$ cat src/rtl/regfile_wb_arbiter.sv
// Register-file write-port arbiter between the core writeback (C) and the
// long-latency result path (L), with a per-register busy scoreboard for L results.
module regfile_wb_arbiter #(
    parameter int XLEN     = 32,
    parameter int NREG     = 32,
    parameter int AW       = 5,
    parameter int MAX_WAIT = 4
) (
    input  logic            clk,
    input  logic            rst_n,
    input  logic            c_valid,
    input  logic [AW-1:0]   c_rd,
    input  logic [XLEN-1:0] c_data,
    output logic            c_ready,
    input  logic            l_valid,
    input  logic [AW-1:0]   l_rd,
    input  logic [XLEN-1:0] l_data,
    output logic            l_ready,
    input  logic            rsv_valid,
    input  logic [AW-1:0]   rsv_rd,
    output logic            rsv_ready,
    input  logic [AW-1:0]   q_rs1,
    input  logic [AW-1:0]   q_rs2,
    input  logic [AW-1:0]   q_rd,
    output logic            hazard,
    output logic            rf_we,
    output logic [AW-1:0]   rf_addr,
    output logic [XLEN-1:0] rf_data,
    output logic [NREG-1:0] busy,
    output logic            err
);

    localparam logic [3:0]      MAX_WAIT_C = 4'(MAX_WAIT);
    localparam logic [AW-1:0]   X0         = {AW{1'b0}};
    localparam logic [NREG-1:0] ONE_HOT0   = {{(NREG-1){1'b0}}, 1'b1};

    logic [NREG-1:0] busy_r;
    logic [3:0]      wait_cnt_r;
    logic            err_r;

    logic            c_elig_s;
    logic            starve_s;
    logic            c_grant_s;
    logic            l_grant_s;
    logic            rsv_ok_s;
    logic [NREG-1:0] clr_mask_s;
    logic [NREG-1:0] set_mask_s;
    logic [NREG-1:0] busy_nxt_s;
    logic [3:0]      wait_nxt_s;
    logic            err_set_s;

    // Grant selection: C by default, L once it has been refused MAX_WAIT times.
    always_comb begin
        c_elig_s = c_valid && ((c_rd == X0) || (busy_r[c_rd] == 1'b0));
        starve_s = (wait_cnt_r == MAX_WAIT_C);
        if (!rst_n) begin
            c_grant_s = 1'b0;
            l_grant_s = 1'b0;
        end else if (c_elig_s && l_valid) begin
            c_grant_s = !starve_s;
            l_grant_s = starve_s;
        end else begin
            c_grant_s = c_elig_s;
            l_grant_s = l_valid;
        end
    end

    // Write-port mux from the granted requester; x0 writes are consumed silently.
    always_comb begin
        if (c_grant_s) begin
            rf_addr = c_rd;
            rf_data = c_data;
        end else if (l_grant_s) begin
            rf_addr = l_rd;
            rf_data = l_data;
        end else begin
            rf_addr = X0;
            rf_data = {XLEN{1'b0}};
        end
        rf_we = (c_grant_s || l_grant_s) && (rf_addr != X0);
    end

    // Scoreboard, starvation counter and error next-state; a set beats a same-cycle clear.
    always_comb begin
        rsv_ok_s   = rst_n && ((rsv_rd == X0) || (busy_r[rsv_rd] == 1'b0));
        clr_mask_s = (l_grant_s && (l_rd != X0)) ? (ONE_HOT0 << l_rd) : {NREG{1'b0}};
        set_mask_s = (rsv_valid && rsv_ok_s && (rsv_rd != X0)) ? (ONE_HOT0 << rsv_rd)
                                                               : {NREG{1'b0}};
        busy_nxt_s = (busy_r & ~clr_mask_s) | set_mask_s;
        if (l_valid && !l_grant_s) begin
            wait_nxt_s = starve_s ? wait_cnt_r : (wait_cnt_r + 4'd1);
        end else begin
            wait_nxt_s = 4'd0;
        end
        err_set_s = (l_grant_s && (l_rd != X0) && (busy_r[l_rd] == 1'b0))
                 || (rsv_valid && !rsv_ok_s);
    end

    // State registers with synchronous active-low reset.
    always_ff @(posedge clk) begin
        if (!rst_n) begin
            busy_r     <= {NREG{1'b0}};
            wait_cnt_r <= 4'd0;
            err_r      <= 1'b0;
        end else begin
            busy_r     <= busy_nxt_s;
            wait_cnt_r <= wait_nxt_s;
            err_r      <= err_r || err_set_s;
        end
    end

    assign c_ready   = c_grant_s;
    assign l_ready   = l_grant_s;
    assign rsv_ready = rsv_ok_s;
    assign hazard    = rst_n && (((q_rs1 != X0) && busy_r[q_rs1])
                              || ((q_rs2 != X0) && busy_r[q_rs2])
                              || ((q_rd  != X0) && busy_r[q_rd]));
    assign busy      = busy_r;
    assign err       = err_r;

endmodule

$ cat config.mk
export PLATFORM = asap7
export DESIGN_NAME = regfile_wb_arbiter
export DESIGN_NICKNAME = d
export VERILOG_FILES = /design/src/rtl/regfile_wb_arbiter.sv
export SDC_FILE = /design/constraint.sdc
export NUM_CORES = 1
export LEC_CHECK = 0
export ABC_AREA = 0
export BUFFER_PORTS_ARGS = -buffer_cell BUFx4_ASAP7_75t_R
export CAP_MARGIN = 10
export CORE_ASPECT_RATIO = 1.5
export CORE_MARGIN = 1
export CORE_UTILIZATION = 53
export CORNER = TC
export DETAILED_ROUTE_END_ITERATION = 8
export PLACE_DENSITY = 0.82
export SETUP_SLACK_MARGIN = 2.0
export SYNTH_ARGS = -nofsm -noshare
export SYNTH_HDL_FRONTEND = slang
export SYNTH_SLANG_ARGS = --single-unit
export TNS_END_PERCENT = 100
$ cat constraint.sdc
# times in ps, capacitances in fF
create_clock -name clk -period 451 [get_ports clk]
set_clock_uncertainty 15 [all_clocks]
set_input_delay 0 -clock clk [delete_from_list [all_inputs] [get_ports clk]]
set_output_delay 0 -clock clk [all_outputs]
set_load 1 [all_outputs]
# Yosys cells after proc, flatten, opt, wreduce, memory -nomap -nowiden
# Cells that the tools add are included.
# word_totals
reg_bits	37
latch_bits	0
mem_bits_rw	0
romBits	0
inputBits	99
out_inout_bits	75
word_cells	74
n_memories	0
# classes
add_sub_neg	1
n_mul	0
div	0
magnitude_cmp	6
n_eq_ne	1
shift	2
muxes	22
bitwise_logic	6
reduce_logical	33
# ops
op	n
$mux W32	4
$shl A1 B5 Y32 const A	2
$lt A5 B6 Y1 const B	6
$and A32 B32 Y32	1
$not A32 Y32	1
$or A32 B32 Y32	1
$bmux W1 S5	6
$reduce_bool A5 Y1	6
$logic_and A1 B1 Y1	14
$logic_not A5 Y1	2
$mux W1	10
$mux W5	2
$logic_or A1 B1 Y1	7
$add A4 B1 Y4 const B	1
$eq A4 B3 Y1 const B	1
$logic_not A1 Y1	3
$not A1 Y1	3
$reduce_and A2 Y1	1

# Longest topological paths before layout
# Gate-level depths: netlist (run 1).
# logic_depth
ltp_word	13
depth_mapped	12
ltp_nobuf	9

# Worst setup path after synthesis (run 1)
# OpenSTA, ideal clock, no wires.
# synth_path
path_type	flip-flop to flip-flop
startpoint	register busy_r[11], in the netlist busy[11]
endpoint	register busy_r[28], in the netlist busy[28]
arrival_time_ps	338.0
t_required_ps	415.6
setup_slack_ps	77.5
stages_incl_launch_ff	10
path_buffers	1
period_less_slack_ps	373.5
cell_sequence	DFFHQNx1 > INVx1 > AO21x1 > AO222x2 > OA221x2 > OAI21x1 > AND3x1 > AND3x1 > BUFx2 > AO33x2
# synth_via
elab_chain_cells	13
word_cells_on_any_way	21
cone_classes	mux (8); bitwise (5); reduce/logical (8)
# synth_lines
element	line_no	rtl
from (decl)	37	logic [NREG-1:0] busy_r;
from (signal assigned)	102	busy_r <= {NREG{1'b0}};
from (signal assigned)	106	busy_r <= busy_nxt_s;
$bmux W1 S5	54	c_elig_s = c_valid && ((c_rd == X0) || (busy_r[c_rd] == 1'b0));
$mux W1 (implied by the code)	54	
$not A1 Y1	54	
$logic_or A1 B1 Y1	54	
$logic_and A1 B1 Y1	54	
$logic_and A1 B1 Y1	59	end else if (c_elig_s && l_valid) begin
$mux W1	59	
$mux W1	56	if (!rst_n) begin
$logic_and A1 B1 Y1	86	clr_mask_s = (l_grant_s && (l_rd != X0)) ? (ONE_HOT0 << l_rd) : {NREG{1'b0}};
$mux W32	86	
$not A32 Y32	89	busy_nxt_s = (busy_r & ~clr_mask_s) | set_mask_s;
$and A32 B32 Y32	89	
$or A32 B32 Y32 (*)	89	
# Every way passes the cells marked *; elsewhere a longest branch is shown, timed or not. The select of a mux whose other input is x is not followed.
# A chain may end at the register's enable or synchronous reset.

# Worst setup path after layout (run 1)
# layout_path
startpoint	register busy_r[29], in the netlist busy[29]
endpoint	output rf_we
# layout_via
elab_chain_cells	12
word_cells_on_any_way	15
cone_classes	mux (8); bitwise (1); reduce/logical (6)
# layout_lines
element	line_no	rtl
$bmux W1 S5 (*)	54	
$mux W1 (implied by the code) (*)	54	
$not A1 Y1 (*)	54	
$logic_or A1 B1 Y1 (*)	54	
$logic_and A1 B1 Y1 (*)	54	
$logic_and A1 B1 Y1	59	
$mux W1	59	
$mux W1	56	
$mux W5	73	end else if (l_grant_s) begin
$mux W5	70	if (c_grant_s) begin
$reduce_bool A5 Y1	80	rf_we = (c_grant_s || l_grant_s) && (rf_addr != X0);
$logic_and A1 B1 Y1 (*)	80	
to (decl)	26	output logic rf_we,
# Marked as above.

==> metrics, run 1 <==
status finished, final reports clean; post-synthesis xor/xnor area fraction 0.491%; worst-path maximum fanout 7; dpl cells about 850; M4 routed WL 367 µm; CTS Sinks 36; TritonCTS Buffers 5; fin crit share between 90% and 100%; clock latency on the worst-skew pair ~56 ps; Setup CP Type reg -> out; sequential-to-total area share from yosys stat around 16%; share of cells above drive strength 1 between 40% and 50%; I/O Buffers approximately 170; first-pass GRT wire length 3460 µm; syn nets ~700; min-delay src rsv_rd[3]; final-report setup violation count 0; area share of and/or/nand/nor cells after synthesis around a third; Netlist cell types 38; endpoints failing hold 0; num rows 50; RSZ-0062 raised after global routing no; Synth top area share ~16%; max-slew violations 0; First DRT Iteration DRCs approximately 320; area grow syn2layout 28.5%; peak supply drop approximately 1300 µV; WL final around 2300 µm; Worst Max-Slew Pin Slew ~120 ps; CTS Root Cell BUFx4; complex-gate fraction of the synthesized area about two fifths; DR vias between 7000 and 8000; Post-Syn Area per Cell approximately 0.11 µm²; I/O pin count 174; Synth warnings 1; CP Launch Point busy[29]; # fillers between 700 and 800; Syn Inst Count 619; vias in the first global route approximately 6300; area of the core ~120 µm²; WL/cell 2.72 µm; largest net degree at the start of global routing about 40; P per Cell Area 3480 mW/mm²; Clk pin slew, worst setup/hold paths about 23 ps; Total Nets Final around 860; worst endpoint required time between 400 and 500 ps; CTS tree built; achievable frequency between 2000 and 2500 MHz; Routability Congestion between 0.6 and 0.7; Adder-Cell Fraction of Synth Area 0%; Via density 8.38; post-route ant nets 0; DR DRC count 0; Ant. Diodes 0; grt ovf 0; Initial Util a little over half; Worst path slowest cell DFFHQNx1; reg2reg setup slack approximately 45 ps; worst hold path type in -> reg; Max-Cap Viols 0; die area about 170 µm²; CTS Buffer Depth 2; number of H-tree levels 2; cell-by-cell trace of the critical path AND2x2 > AO21x1 > AO22x1 > OR3x1 > AO31x2 > AO32x1 > OR2x2 > OR4x1 > BUFx4; CP Launch Type register; Period minus WS final about 440 ps; largest area contributor in the netlist DFFHQNx1; Die X ~11 µm; Pleak 83.9 nW; final std cells w/o fill between 800 and 900; crit path DAT between 400 and 500 ps; post-DP HPWL 1790 µm; max incr delay on CP 83 ps; largest family of logic cells by synthesized area compound AO/OA/AOI/OAI gates; Setup TNS 0 ps; largest cells by area after synthesis DFFHQNx1 (16%), OA211x2 (13%), NAND2x1 (9.9%); synthesized area about 65 µm²; drt first pass iters 4; Crit Reg-Reg Startpoint busy[29]; gr usage total around 16%; M2 wire length around 640 µm; nature of the critical path endpoint primary output; Die Y roughly 16 µm; Yosys reg bits 36; Slew HR 61.1%; Detail Route M3 WL 1170 µm
power by group:
group / leakage, nW / switching (mW) / internal (mW)
clock: 1.05 / 0.0326 / 0.0324
sequential: 8.10 / 0.000905 / 0.0952
combinational: 74.8 / 0.0606 / 0.0699
per-stage QoR:
stage	hold WS, ps	utilization, %	power [mW]	instance area [µm²]	setup WS (ps)
6_report	1.80	68.9	0.292	83.9	16.0
5_1_grt	-0.0484	68.9	0.298	83.9	10.1
4_1_cts	1.04	68.8	0.289	83.7	4.51
3_5_place_dp	44.7	67.5	0.227	82.2	66.5
3_3_place_gp	43.9	67.5	0.226	82.2	70.6
2_1_floorplan	-9.79	-	0.183	65.3	77.5
critical path, delay by kind of cell, from the launching register on:
family	cells	cell delay, ps
buf+inv	1	27
compound gates	4	118
simple gates	4	136
flops	1	83
cells in the final DEF, fill, tap and decap left out, types with 9 or more instances in the layout:
cell type | synthesis | final
AO32x1 | 48 | 48
OA211x2 | 74 | 74
OR4x1 | 20 | 20
BUFx3 | 6 | 23
OR3x1 | 50 | 50
OA21x2 | 33 | 33
INVx1 | 65 | 65
AO221x1 | 9 | 9
NAND2x1 | 74 | 74
BUFx2 | 58 | 10
AND3x1 | 28 | 28
NOR2x1 | 11 | 11
AO21x1 | 25 | 25
DFFHQNx1 | 36 | 32
AND2x2 | 26 | 26
BUFx4 | 0 | 177
layer usage:
| layer | vias to the layer above | share of wire (%) | global-route usage [%] |
|---|---|---|---|
| M2 | 3706 | 27 | 31.9 |
| M5 | 0 | 7.2 | 7.08 |
| M7 | - | 0 | 0 |
| M4 | 146 | 16 | 3.91 |
| M6 | 0 | 0 | 0 |
| M3 | 793 | 50 | 34.1 |
| M1 | 2589 | - | - |
sequential cells by signal, summed over array words and instances (netlist names):
register and count:
busy 31, wait_cnt_r 4, err 1
worst paths after layout:
kind                   endpoint  cells after the start
setup / recovery          rf_we                      9
hold / removal         busy[14]                      4
setup reg to reg       busy[30]                     10
hold reg to reg   wait_cnt_r[2]                      2
cells by family (layout without fill, tap and decap cells):
kind of cell / Yosys count / after routing
DFF: 36 / 36
other: 1 / 1
xor gates and xnor gates: 2 / 2
buffers and inverters: 137 / 281
AOI/OAI and AO/OA: 213 / 213
and+or+nand+nor: 230 / 230
layout make-up:
class	count	area [µm²]	area share, %
multi-input cells	445	46.1	55.0
clock inverters	1	0.0729	0.0869
tie cells	1	0.0437	0.0521
repair buffers	205	20.4	24.3
clock buffers	7	0.787	0.938
inverters	68	3.03	3.61
well taps	100	2.92	3.48
flip-flops and latches	36	10.6	12.6
Yosys cell counts:
cell type / number
NAND2x1: 74
OA211x2: 74
INVx1: 65
BUFx2: 58
OR3x1: 50
AO32x1: 48
DFFHQNx1: 36
OA21x2: 33
AND3x1: 28
AND2x2: 26
AO21x1: 25
OR4x1: 20
NOR2x1: 11
AO221x1: 9
OR2x2: 8
AND4x1: 6
BUFx3: 6
AND5x1: 5
AO33x2: 5
BUFx6f: 4
OA221x2: 3
OAI21x1: 3
OAI22x1: 3
AO22x1: 2
AOI221x1: 2
INVx2: 2
XOR2x2: 2
AO222x2: 1
AO31x2: 1
AOI21x1: 1
AOI22x1: 1
BUFx12f: 1
INVx3: 1
NAND2x2: 1
NOR3x1: 1
OA31x2: 1
OA33x2: 1
TIELOx1: 1
what timing repair did:
| action | 4_1_cts | 5_1_grt |
|---|---|---|
| endpoints found under the setup margin | 0 | 1 |
| hold buffers | 9 | 0 |
| setup buffers | 0 | 1 |
| gates resized for setup | 0 | 4 |
| hold endpoints to repair | 29 | 0 |
(Power assumes the default switching activity.)
==> run 2, diff against run 1 <==
--- a/config.mk
+++ b/config.mk
@@ -5,15 +5,15 @@
 export SDC_FILE = /design/constraint.sdc
 export NUM_CORES = 1
 export LEC_CHECK = 0
-export ABC_AREA = 0
+export ABC_AREA = 1
 export BUFFER_PORTS_ARGS = -buffer_cell BUFx4_ASAP7_75t_R
 export CAP_MARGIN = 10
 export CORE_ASPECT_RATIO = 1.5
 export CORE_MARGIN = 1
-export CORE_UTILIZATION = 53
+export CORE_UTILIZATION = 54
 export CORNER = TC
 export DETAILED_ROUTE_END_ITERATION = 8
-export PLACE_DENSITY = 0.82
+export PLACE_DENSITY = 0.81
 export SETUP_SLACK_MARGIN = 2.0
 export SYNTH_ARGS = -nofsm -noshare
 export SYNTH_HDL_FRONTEND = slang
==> metrics, run 2 <==
status finished, final reports clean; area grow syn2layout 26.7%; worst endpoint required time ~440 ps; CP Launch Type register; P per Cell Area 3080 mW/mm²; fin crit share approximately 90%; Setup CP Type reg -> out; Buf/Inv on CP 3; largest cells by area after synthesis DFFHQNx1 (14%), OAI21x1 (11%), AOI21x1 (8.9%); Via density between 8 and 9; post-DP HPWL roughly 1900 µm; Period minus WS final 417 ps; syn nets 740; pre-CTS WS around 25 ps; Synth top area share roughly 14%; vias in the first global route ~6600; worst-path maximum fanout 17; gr usage total between 15 and 20%; ys flop type DFFHQNx1; nature of the critical path endpoint primary output; final core occ a little over two thirds; most common cell after layout, fill and taps aside BUFx4; WL final ~2400 µm; max-slew violations 0; WL/cell about 2.7 µm; Pleak 85.0 nW; share of cells above drive strength 1 33.8%; Routability Congestion between 0.6 and 0.7; most frequent cells in the layout BUFx4 (177), OAI21x1 (69), INVx1 (61); max incr delay on CP about 78 ps; I/O Buffers about 170; sequential-to-total area share from yosys stat 14.4%; Setup TNS 0 ps; Clk pin slew, worst setup/hold paths ~22 ps; area of the core 133 µm²; Max-Cap Viols 0; endpoints failing hold 0; CTS Root Cell BUFx4; Synth async-reset ratio 0%; Slew HR 49.3%; Initial Util between 50% and 60%; # fillers approximately 770; placed cell area approximately 90 µm²; CP top delay family compound AO/OA/AOI/OAI gates; post-route ant nets 0; hold_ws 6.56 ps; worst hold path type in -> reg; grt ovf 0; I/O pin count 174; num rows 52; Yosys reg bits 36; drt first pass iters 4; largest area contributor in the netlist DFFHQNx1; crit path DAT ~400 ps; First DRT Iteration DRCs roughly 190; Post-Syn Area per Cell roughly 0.11 µm²; Post-synth top cells OAI21x1 (69), INVx1 (62), AOI21x1 (56); Die Y about 16 µm; CTS Buffer Depth 2; Synth warnings 1; synthesized area 73.1 µm²; Netlist cell types 36; number of H-tree levels 2; DR DRC count 0; CTS Sinks 36; achievable frequency approximately 2400 MHz; peak supply drop ~1300 µV; TritonCTS Buffers 5; clock latency on the worst-skew pair 56 ps; RSZ-0062 raised after global routing no; Worst path slowest cell DFFHQNx1; largest net degree at the start of global routing 35; Total Nets Final roughly 900; Ant. Diodes 0; final-report setup violation count 0; most instantiated library cell after synthesis OAI21x1; cell-by-cell trace of the critical path INVx2 > NAND2x1 > AOI21x1 > OAI21x1 > NAND2x1 > AOI21x1 > NAND2x1 > AOI21x1 > BUFx6f > NAND2x2 > AO32x1 > BUFx4; DR vias 7294; Die X ~11 µm; die area 187 µm²; CTS tree built; Syn Inst Count 641; Worst Max-Slew Pin Slew about 160 ps; first-pass GRT wire length around 3600 µm; Final Cell Area 92.6 µm²; post-route setup slack 34.0 ps; Largest register FFs 31
[run 2: changes by cell type after synthesis, sizes merged, moves of 13 or more]
| cell | delta |
|---|---|
| NAND3 | +38 |
| AOI21 | +55 |
| INV | +17 |
| OAI21 | +66 |
| AO32 | -14 |
| NAND2 | -27 |
| AND2 | -13 |
| OR3 | -32 |
| OA211 | -73 |
| NOR2 | +37 |
| BUF | -27 |
| AO21 | +16 |
[run 2: final timing paths]
| kind | depth (start not counted) | to | slack [ps] | from |
|---|---|---|---|---|
| hold / removal | 4 | busy[4] | 7 | l_rd[3] |
| setup reg to reg | 13 | err | 45 | busy[8] |
| setup / recovery | 12 | rf_data[14] | 34 | busy[2] |
| hold reg to reg | 1 | wait_cnt_r[0] | 54 | wait_cnt_r[0] |
[run 2: through the flow]
stage	cells	total power, mW
final	906	0.285
after global routing	906	0.292
after CTS	902	0.282
after detailed placement	886	0.224
after global placement	886	0.223
after floorplan	641	0.180
[run 2: logic make-up after synthesis]
kind of cell	share of synthesized area, %
xor gates and xnor gates	0.220
AOI/OAI and AO/OA	45.3
and+or+nand+nor	28.7
buffers and inverters	11.3
other	0.0599
DFF	14.4
[run 2: area by class of cell]
class	count	area [µm²]	area share, %
multi-input cells	478	54.5	58.9
repair buffers	195	19.5	21.1
flip-flops and latches	36	10.5	11.3
inverters	85	4.24	4.58
well taps	104	3.03	3.28
clock buffers	7	0.744	0.803
tie cells	1	0.0437	0.0473
[run 2: what timing repair did]
item,4_1_cts,5_1_grt
setup buffers,0,3
endpoints found under the hold margin,22,0
gates cloned,0,1
pin swaps,0,2
hold buffers,9,0
setup endpoints to repair,33,33
gates resized for setup,2,1
[run 2: worst register-to-register path: stages (launching register included)]
cell	delay [ps]
DFFHQNx1	62
INVx1	40
AOI21x1	21
NAND2x1	17
OAI21x1	12
NOR2x1	20
INVx2	10
NAND2x1	15
AOI21x1	23
AOI21x1	43
NAND2x2	52
NAND2x1	34
NAND2x1	15
AOI21x1	13
[run 2: report_power, final]
part	internal (mW)	switching [mW]	leakage [nW]
combinational	0.0578	0.0706	76.3
sequential	0.0953	0.00109	7.89
clock	0.0282	0.0320	0.870
total	0.181	0.104	85.0
[run 2: per-layer routing]
metal	track usage [%]	up-vias	wire length (µm)
M1	-	2647	-
M2	30.3	3751	696
M3	33.2	716	1230
M4	2.80	180	300
M5	6.66	0	190
M6	0	0	0
M7	0	-	0
